$ cat config.mk
export PLATFORM = asap7
export DESIGN_NAME = instruction_fetch
export DESIGN_NICKNAME = d
export VERILOG_FILES = /design/src/rtl/instruction_fetch_pkg.sv /design/src/rtl/fetch_fifo.sv /design/src/rtl/instruction_fetch.sv
export SDC_FILE = /design/constraint.sdc
export NUM_CORES = 1
export LEC_CHECK = 0
export BUFFER_PORTS_ARGS = -buffer_cell BUFx2_ASAP7_75t_R
export CORE_MARGIN = 1.2
export CORE_UTILIZATION = 36
export CORNER = TC
export CTS_CLUSTER_DIAMETER = 30
export CTS_CLUSTER_SIZE = 16
export DETAILED_ROUTE_END_ITERATION = 7
export PLACE_DENSITY = 0.64
export SYNTH_ARGS = -nofsm -noshare
export SYNTH_HDL_FRONTEND = slang
export SYNTH_SLANG_ARGS = --single-unit
$ cat constraint.sdc
# times in ps, capacitances in fF
create_clock -name clk -period 510 [get_ports clk]
set_clock_uncertainty 20 [all_clocks]
set_input_delay 0 -clock clk [delete_from_list [all_inputs] [get_ports clk]]
set_output_delay 0 -clock clk [all_outputs]
set_load 0.5 [all_outputs]
$ cat src/rtl/instruction_fetch_pkg.sv
// Shared fetch-stage definitions: architectural widths, the queue entry type and PC helpers.
package instruction_fetch_pkg;

  localparam int unsigned XLEN        = 64;
  localparam int unsigned ILEN        = 32;
  localparam int unsigned INSTR_BYTES = 4;
  localparam logic [ILEN-1:0] NOP_INSTR = 32'h0000_0013;

  typedef struct packed {
    logic [ILEN-1:0] instr;
    logic [XLEN-1:0] pc;
  } fetch_entry_t;

  // Instructions are word aligned; the low address bits of a target are dropped.
  function automatic logic [XLEN-1:0] align_pc(input logic [XLEN-1:0] addr);
    return {addr[XLEN-1:2], 2'b00};
  endfunction

  function automatic logic [XLEN-1:0] next_pc(input logic [XLEN-1:0] pc);
    return pc + XLEN'(INSTR_BYTES);
  endfunction

endpackage

$ cat src/rtl/fetch_fifo.sv
// Small synchronous queue of {instr, pc} entries with flush; wrap-around pointers, Depth a power of two.
module fetch_fifo
  import instruction_fetch_pkg::*;
#(
  parameter int unsigned Depth = 2,
  localparam int unsigned CntW = $clog2(Depth + 1)
) (
  input  logic                clk,
  input  logic                reset,
  input  logic                flush_i,
  input  logic                push_i,
  input  fetch_entry_t        push_data_i,
  input  logic                pop_i,
  output fetch_entry_t        head_o,
  output logic [CntW-1:0]     count_o
);

  localparam int unsigned PtrW = (Depth > 1) ? $clog2(Depth) : 1;

  fetch_entry_t mem_q [Depth];

  logic [PtrW-1:0] wr_ptr_q, wr_ptr_d;
  logic [PtrW-1:0] rd_ptr_q, rd_ptr_d;
  logic [CntW-1:0] count_q, count_d;

  always_comb begin
    wr_ptr_d = wr_ptr_q;
    rd_ptr_d = rd_ptr_q;
    count_d  = count_q;
    if (flush_i) begin
      wr_ptr_d = '0;
      rd_ptr_d = '0;
      count_d  = '0;
    end else begin
      if (push_i) wr_ptr_d = wr_ptr_q + PtrW'(1);
      if (pop_i)  rd_ptr_d = rd_ptr_q + PtrW'(1);
      count_d = count_q + CntW'(push_i) - CntW'(pop_i);
    end
  end

  always_ff @(posedge clk) begin
    if (reset) begin
      wr_ptr_q <= '0;
      rd_ptr_q <= '0;
      count_q  <= '0;
    end else begin
      wr_ptr_q <= wr_ptr_d;
      rd_ptr_q <= rd_ptr_d;
      count_q  <= count_d;
    end
  end

  // Storage needs no reset: count gates every read.
  always_ff @(posedge clk) begin
    if (push_i && !flush_i) begin
      mem_q[wr_ptr_q] <= push_data_i;
    end
  end

  assign head_o  = mem_q[rd_ptr_q];
  assign count_o = count_q;

endmodule

$ cat src/rtl/instruction_fetch.sv
// Fetch stage: PC register, one-deep in-flight tracking against a 1-cycle memory, credit-gated
// issue into an output queue toward decode, and redirect/flush handling.
module instruction_fetch
  import instruction_fetch_pkg::*;
#(
  parameter logic [63:0] RESET_PC   = 64'h0,
  parameter int unsigned FIFO_DEPTH = 2
) (
  input  logic        clk,
  input  logic        reset,
  output logic [63:0] imem_addr,
  input  logic [31:0] imem_instr,
  input  logic        redirect_valid,
  input  logic [63:0] redirect_pc,
  output logic        out_valid,
  input  logic        out_ready,
  output logic [31:0] out_instr,
  output logic [63:0] out_pc
);

  localparam int unsigned CntW = $clog2(FIFO_DEPTH + 1);
  localparam int unsigned OccW = CntW + 1;

  logic [XLEN-1:0] pc_q, pc_d;
  logic            inflight_q, inflight_d;
  logic [XLEN-1:0] inflight_pc_q, inflight_pc_d;

  logic            pop;
  logic            push;
  logic            issue;
  logic [OccW-1:0] occupancy;
  logic [CntW-1:0] count;
  fetch_entry_t    head;
  fetch_entry_t    push_data;

  assign out_valid = (count != '0);
  assign pop       = out_valid && out_ready;
  assign push      = inflight_q && !redirect_valid;
  assign push_data = '{instr: imem_instr, pc: inflight_pc_q};

  // Entries queued plus the response still owed by memory, less the one leaving this edge.
  assign occupancy = OccW'(count) + OccW'(inflight_q) - OccW'(pop);
  assign issue     = !redirect_valid && (occupancy < OccW'(FIFO_DEPTH));

  always_comb begin
    pc_d          = pc_q;
    inflight_d    = 1'b0;
    inflight_pc_d = inflight_pc_q;
    if (redirect_valid) begin
      pc_d = align_pc(redirect_pc);
    end else if (issue) begin
      pc_d          = next_pc(pc_q);
      inflight_d    = 1'b1;
      inflight_pc_d = pc_q;
    end
  end

  always_ff @(posedge clk) begin
    if (reset) begin
      pc_q          <= RESET_PC;
      inflight_q    <= 1'b0;
      inflight_pc_q <= RESET_PC;
    end else begin
      pc_q          <= pc_d;
      inflight_q    <= inflight_d;
      inflight_pc_q <= inflight_pc_d;
    end
  end

  fetch_fifo #(
    .Depth (FIFO_DEPTH)
  ) u_fetch_fifo (
    .clk         (clk),
    .reset       (reset),
    .flush_i     (redirect_valid),
    .push_i      (push),
    .push_data_i (push_data),
    .pop_i       (pop),
    .head_o      (head),
    .count_o     (count)
  );

  assign imem_addr = pc_q;
  assign out_pc    = head.pc;
  assign out_instr = out_valid ? head.instr : NOP_INSTR;

endmodule

# --- After elaboration in Yosys (flattened, before gate mapping) ---
# Memory sizes are Yosys's and may differ from the RTL's. A register that Yosys moved wholly into a read port is not among the register bits.
# Index checks and enable logic that the tools add are counted.
totals:
  reg_bits: 133
  latchBits: 0
  mem_bits_rw: 192
  rom_bits: 0
  wordCells: 34
  mem_count: 1
classes:
  n_addsub: 7
  n_mul: 0
  n_div: 0
  n_lt_le_gt_ge: 1
  n_eq_ne: 0
  shift: 0
  mux: 8
  bitwise: 1
  n_reduce_logical: 9
memory_table:
  columns: ["memory", "words", "width", "rd", "rd_clocked_by_memory_dff", "write_ports", "line_no", "rtl"]
  rows:
  - ["u_fetch_fifo.mem_q", 2, 96, 1, 1, 1, "fetch_fifo.sv:20", "fetch_entry_t mem_q [Depth];"]
ops:
  columns: ["operator", "n"]
  rows:
  - ["$mux 64", 2]
  - ["$add 64x3->64 const B", 1]
  - ["$mux 32", 1]
  - ["$mux 1", 5]
  - ["$logic_and 1x1->1", 4]
  - ["$reduce_bool 2->1", 2]
  - ["$add 2x1->3", 1]
  - ["$lt 3x2->1 const B", 1]
  - ["$sub 3x1->3", 1]
  - ["$add 1x1->1 const B", 2]
  - ["$add 2x1->2", 1]
  - ["$reduce_and 2->1", 1]
  - ["$reduce_or 2->1", 1]
  - ["$sub 2x1->2", 1]
  - ["$logic_not 1->1", 1]
  - ["$not 1->1", 1]

# --- Longest topological paths before layout ---
# Gate-level depths: netlist of the first run.
logic_depth:
  ltp_word: 7
  depth_mapped: 8
  ltp_nobuf: 6

# --- By module ---
# Synthesis of the first run repeated with hierarchy kept, for this count alone.
unflattened:
  cells_unflattened: 1772
  area_unflattened_um2: 223.628
by_module_without_submodules:
  columns: ["mod", "n_inst", "cells_per_inst", "area_per_inst_um2", "seq_area_each_um2"]
  rows:
  - ["fetch_fifo", 1, 954, 124.951, 57.445]
  - ["instruction_fetch", 1, 818, 98.677, 36.450]

# --- Worst setup path after synthesis of the first run ---
# Ideal clock, no wire load.
synth_timing:
  path_kind: "register to register"
  from: "register pc_q[4] (netlist: imem_addr[4])"
  to: "register pc_q[56] (netlist: imem_addr[56])"
  setup_time_ps: 14.0
  arrival_ps: 335.4
  slack_ps: 140.6
  stages_incl_launch_ff: 9
  n_path_buf: 2
  path_cell_list: "DFFHQNx1 OR5x1 BUFx3 OR3x2 BUFx3 OR4x1 NOR3x1 AND5x1 OR3x2"
synth_via:
  elab_chain_cells: 3
synth_lines:
  columns: ["item", "line_no", "rtl"]
  rows:
  - ["start: declaration", "instruction_fetch.sv:24", "logic [XLEN-1:0] pc_q, pc_d;"]
  - ["start signal: assignment", "instruction_fetch.sv:64", "pc_q <= pc_d;"]
  - ["$add 64x3->64", "instruction_fetch_pkg.sv:20", "return pc + XLEN'(INSTR_BYTES);"]
  - ["$mux 64", "instruction_fetch.sv:51", "end else if (issue) begin"]
  - ["$mux 64", "instruction_fetch.sv:49", "if (redirect_valid) begin"]
# No other way between the ends. The select of a mux whose other input is x is not followed.
# A chain may end at the register's enable or synchronous reset.

# --- Final worst setup path of the first run ---
layout_timing:
  from: "register pc_q[4] (netlist: imem_addr[4])"
  to: "register pc_q[51] (netlist: imem_addr[51])"
# Same word-level chain as after synthesis.

==> flow_summary.toml, run 1 <==
[timing]
hold_viol = 0
post-route-period-util = 0.884
fmax_mhz = 2220
rsz0062_at_grt = "false"
finalSetupViolations = 0
worstMarginPinSlew_ps = 342
tns_ps = 0
min_period_ps = 451
finalMaxSlewViolations = 48
maxSlewHeadroom = -0.0686

[drt]
route.detailed.drc = 0
routed_wl_um = 6010
drt-initial-drc-count = 376
antenna_left = 0
detail_route.first_pass.iterations = 5
routedWlPerCell_um = 2.31
vias_per_cell = 7.06
vias = 18400

[clock_tree]
cts.sinks = 318
max-clock-path-buffers = 3
cts_hold_buf = 415
cts_resized = 0
clk_pin_slew_ps = 18
cts.htree.levels = 1
post-cts-setup-buffers = 0
cts_made_buffers = 23
insertion_delay_ps = 95
clockRootBuffer = "BUFx8"
cts_tree = "done"

[die]
die_area_um2 = 730
coreArea_um2 = 596
die_x_um = 27.0
initial_utilization = 0.366
io-pin-count = 261
die_y_um = 27.0
rows = 90

[worst_setup_path]
worstSetupStartpointType = "flop"
cp.required_ps = 566
end_kind = "flop"
cp_max_fo = 16
r2r_cells = 8
critPathKind = "reg -> reg"
cp.arrival_ps = 507

[synthesis]
ys_seq_elements = 318
yosysMostFrequentCell = "DFFHQNx1"
synth_area_um2 = 218
ys_seq_area_frac = 0.425
ys.flop_type = "DFFHQNx1"
synthCells = 1710
synth_top_area_share = 0.425
yosys-top-cells-area = "DFFHQNx1, NAND2x1, OA21x2"
syn_avg_cell_area_um2 = 0.128
synth_largest_area_cell = "DFFHQNx1"
synthTopCellsByCount = "DFFHQNx1, NAND2x1, INVx1, OA21x2, BUFx2"
yosys_warnings = 1
synth.distinct_cells = 31
async_reset_ff_frac = 0

[global_routing]
grt_pass1_vias = 16300
grt_pass1_wl_um = 8930
grt_max_degree = 108
grt.total_usage = 0.0942
grt-ovfl-total = 0

[placed_design]
gp_congestion = 0.590
port_buffers = 254
dp_hpwl_um = 3930
dp_cells = 2031

[run_status]
violations = "max-slew violations"
outcome = "complete, but fails checks"

[pwr]
p_leak_nw = 250
vdd_drop_max_uv = 2340
total_power_w = 0.00204
power_density_nw_per_um2 = 7240

[cells_and_area]
drive_above_1_share = 0.518
fin_nets = 2515
fillers = 2893
stdcell_count = 2603
area_growth_pct = 29.0
antenna_cells = 0

[worst_hold_path]
hold_depth = 8
min_path_type = "in -> reg"

[flow_run]
cap_viol_max_count = 0
## cell usage in the layout, fill, tap and decap left out, types with 3 or more instances in the layout
cell type / instances
AND2x2: 117
AND3x1: 13
AND4x1: 3
AO21x1: 89
AO22x1: 21
AO32x1: 31
AOI21x1: 65
BUFx16f: 20
BUFx2: 801
BUFx3: 13
BUFx6f: 8
BUFx8: 3
DFFHQNx1: 317
INVx1: 163
NAND2x1: 218
NOR2x1: 68
OA211x2: 101
OA21x2: 149
OAI21x1: 21
OR2x2: 18
OR3x1: 72
OR4x1: 60
OR5x1: 16
TIELOx1: 4
XNOR2x2: 16
## state kept, by name, indices dropped and copies added (netlist names), named ones only
name,cells
u_fetch_fifo.mem_q,188
inflight_q,1
imem_addr,62
inflight_pc_q,62
u_fetch_fifo.wr_ptr_q,1
u_fetch_fifo.count_o,2
u_fetch_fifo.rd_ptr_q,1
## per-layer routing
metal / wire length [µm] / part of all wire / vias up / GRT usage
M3: 2910 / 0.48 / 1166 / 0.192
M4: 679 / 0.11 / 165 / 0.0254
M6: 0 / 0 / 0 / 0
M1: - / - / 7174 / -
M2: 2270 / 0.38 / 9861 / 0.222
M5: 152 / 0.025 / 2 / 0.0176
M7: 0 / 0 / - / 0
## metrics by stage
stage | hold WS (ps) | util | worst slack, ps | instance area [µm²]
final | 2.34 | 0.472 | 59.3 | 281
after global routing | 2.28 | 0.472 | 51.5 | 281
after CTS | -72.8 | 0.457 | 66.7 | 272
after detailed placement | 6.60 | 0.393 | 94.2 | 234
after global placement | 6.48 | 0.393 | 98.1 | 234
after floorplan | -11.8 | - | 141 | 218
## area by class of cell
cell class	count	area, µm²	area share
flip-flops and latches	318	92.8	0.330
tie cells	4	0.175	0.000622
inverters	164	7.20	0.0256
clock buffers	33	7.71	0.0274
repair buffers	814	60.2	0.214
well taps	180	5.25	0.0187
multi-input cells	1090	108	0.384
## worst max-delay path, cell delays in order (launching register included)
cell and delay [ps]:
DFFHQNx1 68, OR5x1 74, OR3x2 67, OR4x1 71
OR3x1 46, OAI22x1 17, BUFx2 25, OA21x2 20
BUFx2 19
## report_power, final
group / switching [W] / internal [W]
combinational: 0.000180 / 0.000293
sequential: 0.0000829 / 0.000912
clock: 0.000261 / 0.000308
total: 0.000525 / 0.00151
## cells by family (layout without fill, tap and decap cells)
kind of cell,after synthesis,in the layout,share of synthesized area
compound gates,480,480,0.237
buf+inv,301,1011,0.0792
flops,318,318,0.425
simple gates,591,591,0.245
other cells,1,4,0.000201
xor+xnor,19,19,0.0141
## path summary, 6_finish.rpt
check                            startpoint                        end  slack [ps]
hold reg to reg   u_fetch_fifo.mem_q[0][57]  u_fetch_fifo.mem_q[0][57]          34
setup reg to reg               imem_addr[4]              imem_addr[51]          59
hold / removal              redirect_pc[33]              imem_addr[33]           2
setup / recovery               imem_addr[4]              imem_addr[51]          59
Power figures use the tool's default switching activity.
==> run 2: changes to the inputs <==
Settings changed: CORE_UTILIZATION 36 to 45, PLACE_DENSITY 0.64 to 0.75.
==> flow_summary.toml, run 2 (same netlist as run 1, synthesis figures left out) <==
[drt]
detail_route.first_pass.iterations = 4
vias = 18700
drt-initial-drc-count = 427
route.detailed.drc = 0
vias_per_cell = 7.22
m3_length_um = 2910
m2_length_um = 2050
antenna_left = 0
routed_wl_um = 5900
dr_wl_m4_um = 757
routedWlPerCell_um = 2.28
dr.max_layer_used = "M5"

[cells_and_area]
fin_nets = 2516
largest_register_ffs = 188
final_area_um2 = 281
drive_above_1_share = 0.518
layout_commonest_cell = "BUFx2"
seq_area_um2 = 92.8
layout.cells.most_common_list = "BUFx2, DFFHQNx1, NAND2x1, INVx1, OA21x2"
largest-register = "u_fetch_fifo.mem_q"
fillers = 2206
antenna_cells = 0
multiInputGateArea_um2 = 108
area_growth_pct = 28.9

[die]
die_area_um2 = 596
die_y_um = 24.4
die_x_um = 24.4
io-pin-count = 261
rows = 80
initial_utilization = 0.460
coreArea_um2 = 474

[worst_hold_path]
min_path_type = "in -> reg"

[timing]
post-route-period-util = 0.879
min_period_ps = 448
tns_ps = 0
fin_ws_ps = 61.7
maxSlewHeadroom = 0.248
whs_ps = -1.82
hold_viol = 1
fmax_mhz = 2230
finalMaxSlewViolations = 0
finalSetupViolations = 0
rsz0062_at_grt = "false"
worstMarginPinSlew_ps = 241

[clock_tree]
insertion_delay_ps = 96
cts_tree = "done"
cts_made_buffers = 23
clockRootBuffer = "BUFx8"
clk_pin_slew_ps = 14
cts.sinks = 318
max-clock-path-buffers = 3
cts.htree.levels = 1
cts_resized = 0

[worst_setup_path]
critPathKind = "reg -> reg"
cp_max_fo = 16
worstSetupStartpointType = "flop"
end_kind = "flop"
cp.arrival_ps = 505
cp.required_ps = 566

[global_routing]
grt.total_usage = 0.112
grt-ovfl-total = 0
grt_max_degree = 110
grt_pass1_vias = 16300
grt_pass1_wl_um = 8740

[run_status]
violations = "negative hold slack"
outcome = "complete, but fails checks"

[placed_design]
gp_congestion = 0.585
dpl_cell_area_um2 = 234
dp_hpwl_um = 3660
port_buffers = 254
dp_slack_ps = 95.2

[pwr]
power_density_nw_per_um2 = 7280
vdd_drop_max_uv = 4580
p_leak_nw = 250

[flow_run]
cap_viol_max_count = 0
## run 2: path summary, 6_finish.rpt
| check | start | end | slack (ps) | depth (start not counted) |
|---|---|---|---|---|
| worst max-delay path | imem_addr[4] | imem_addr[51] | 62 | 8 |
| worst min-delay path | redirect_valid | u_fetch_fifo.mem_q[0][5] | -2 | 4 |
| worst max register to register | imem_addr[4] | imem_addr[51] | 62 | 8 |
| worst min register to register | u_fetch_fifo.mem_q[0][5] | u_fetch_fifo.mem_q[0][5] | 34 | 1 |
## run 2: stage by stage
step,total power [W],util,instances
CTS,0.00203,0.573,2454
global route,0.00210,0.593,2585
detailed placement,0.00140,0.493,2009
floorplan,0.00131,-,1713
global placement,0.00140,0.493,2009
finish,0.00205,0.593,2585
## run 2: power breakdown
part	internal (W)	switching (W)	leakage [nW]
registers	0.000912	0.0000844	72.4
logic	0.000292	0.000181	166
clock network	0.000310	0.000265	11.9
## run 2: what timing repair did
| action | in CTS | in global routing |
|---|---|---|
| hold buffers | 411 | 131 |
| setup buffers | 0 | 0 |
| endpoints found under the hold margin | 164 | 96 |
## run 2: critical path, stage by stage (launching register included)
cell,delay (ps)
DFFHQNx1,68
OR5x1,75
OR3x2,68
OR4x1,71
OR3x1,45
OAI22x1,17
BUFx2,22
OA21x2,20
BUFx2,18
## run 2: per-layer routing
metal  track usage  vias up
M5          0.0230        0
M3           0.234     1377
M7               0        -
M2           0.254     9925
M1               -     7176
M4          0.0363      192
M6               0        0
## run 2: layout make-up
type	instances	area share
tie	4	0.000623
timing repair buffer	815	0.215
clock buffer	33	0.0274
sequential	318	0.330
multi-input combinational	1090	0.384
tap	160	0.0166
inverter	164	0.0256
clock inverter	1	0.000519
==> run 3: changes to the inputs <==
Settings changed: SYNTH_HIERARCHICAL set to 1, SYNTH_MINIMUM_KEEP_SIZE set to 0.
==> flow_summary.toml, run 3 <==
[run_status]
outcome = "complete, no violations"

[timing]
rsz0062_at_grt = "false"
maxSlewHeadroom = 0.393
finalMaxSlewViolations = 0
fmax_mhz = 2280
finalSetupViolations = 0
post-route-period-util = 0.862
worstMarginPinSlew_ps = 194
hold_viol = 0
min_period_ps = 439
tns_ps = 0
whs_ps = 0.207

[cells_and_area]
drive_above_1_share = 0.476
largest_register_ffs = 192
final_area_um2 = 287
layout.cells.most_common_list = "BUFx2, DFFHQNx1, INVx1, AO21x1, NOR2x1"
fillers = 2294
multiInputGateArea_um2 = 106
area_growth_pct = 28.4
antenna_cells = 0
final_util = 0.583
seq_area_um2 = 93.9
fin_nets = 2635
layout_commonest_cell = "BUFx2"
largest-register = "u_fetch_fifo/mem_q"

[clock_tree]
cts.htree.levels = 1
cts_resized = 0
cts_tree = "done"
max-clock-path-buffers = 3
clk_pin_slew_ps = 15
post-cts-setup-buffers = 0
cts.sinks = 322
clockRootBuffer = "BUFx8"
cts_made_buffers = 24
insertion_delay_ps = 95

[synthesis]
synth_top_area_share = 0.420
ys.flop_type = "DFFHQNx1"
ys_seq_area_frac = 0.420
yosys-top-cells-area = "DFFHQNx1, AO21x1, NOR2x1"
syn_avg_cell_area_um2 = 0.126
synthCells = 1772
yosys_warnings = 33
synth.distinct_cells = 36
ys_seq_elements = 322
synth_area_um2 = 224
synthTopCellsByCount = "DFFHQNx1, INVx1, AO21x1, NOR2x1, OA21x2"
async_reset_ff_frac = 0
synth_largest_area_cell = "DFFHQNx1"
yosysMostFrequentCell = "DFFHQNx1"

[worst_setup_path]
critPathKind = "reg -> reg"
worstSetupStartpointType = "flop"
cp.arrival_ps = 499
cp_max_fo = 9
worst-r2r-setup-slack_ps = 71
end_kind = "flop"
cp.required_ps = 569

[drt]
drt-initial-drc-count = 306
dr_wl_m4_um = 650
m3_length_um = 2830
routedWlPerCell_um = 2.14
route.detailed.drc = 0
m2_length_um = 2140
routed_wl_um = 5800
antenna_left = 0
detail_route.first_pass.iterations = 4
vias = 18600
vias_per_cell = 6.87

[placed_design]
gp_congestion = 0.568
dpl_cell_area_um2 = 237
dp_hpwl_um = 3570
port_buffers = 256

[die]
rows = 82
io-pin-count = 261
coreArea_um2 = 493
initial_utilization = 0.454
die_y_um = 24.7
die_x_um = 24.7
die_area_um2 = 610

[pwr]
power_density_nw_per_um2 = 7170
vdd_drop_max_uv = 3050
total_power_w = 0.00206
p_leak_nw = 258

[global_routing]
grt_pass1_wl_um = 8280
grt_pass1_vias = 16000
grt-ovfl-total = 0
grt.total_usage = 0.103
grt_max_degree = 76

[flow_run]
cap_viol_max_count = 0

[worst_hold_path]
min_path_type = "in -> reg"
[run 3: cell count changes after synthesis, sizes merged, moves of 11 or more]
cell / change
AOI21: -57
AND2: -73
OA21: -27
NAND2: -107
OA211: -33
AO21: +157
OR4: -20
INV: +73
NOR2: +145
BUF: -11
[run 3: per-stage QoR]
step / setup WS, ps / std cells
global route: 67.9 / 2708
global placement: 109 / 2098
finish: 70.5 / 2708
floorplan: 127 / 1777
detailed placement: 104 / 2098
CTS: 84.3 / 2561
[run 3: worst paths after layout]
check / from / depth (start not counted) / to
worst max-delay path: imem_addr[4] / 10 / imem_addr[35]
worst min-delay path: redirect_pc[11] / 7 / imem_addr[11]
worst max register to register: imem_addr[4] / 10 / imem_addr[35]
worst min register to register: inflight_pc_q[30] / 2 / u_fetch_fifo/mem_q[0][30]
[run 3: repair_timing]
| item | 4_1_cts | 5_1_grt |
|---|---|---|
| setup endpoints to repair | 0 | 0 |
| hold buffers | 428 | 147 |
| endpoints found under the hold margin | 144 | 70 |
[run 3: final cells by class]
class / instances / share of cell area
Clock buffer: 34 / 0.0287
Sequential cell: 322 / 0.327
Tap cell: 164 / 0.0167
Clock inverter: 1 / 0.00132
Inverter: 237 / 0.0362
Timing Repair Buffer: 858 / 0.221
Tie cell: 6 / 0.000914
Multi-Input combinational cell: 1086 / 0.368
[run 3: power breakdown]
group / internal (W) / switching, W / total [W]
Sequential: 0.000897 / 0.0000763 / 0.000974
Combinational: 0.000303 / 0.000178 / 0.000481
Clock: 0.000334 / 0.000270 / 0.000604
Total: 0.00153 / 0.000525 / 0.00206
[run 3: worst max-delay path: stages, from the launching register on]
cell and delay [ps]:
DFFHQNx1 66, OR4x1 67, OR4x2 64, OR3x1 41, BUFx3 32, OA21x2 29
OR3x1 31, AOI21x1 13, BUFx2 22, BUFx2 17, BUFx2 17
[run 3: kinds of logic after synthesis]
kind of cell,count (synthesis),share of synthesized area
buffers and inverters,363,0.108
other,1,0.000196
and+or+nand+nor,545,0.221
xor gates and xnor gates,23,0.0165
AOI/OAI and AO/OA,518,0.235
DFF,322,0.420
[run 3: routing by layer]
layer,part of all wire,vias up,GRT usage
M7,0,-,0
M6,0,0,0
M5,0.031,0,0.0219
M4,0.11,218,0.0291
M1,-,7363,-
M2,0.37,9713,0.241
M3,0.49,1298,0.207
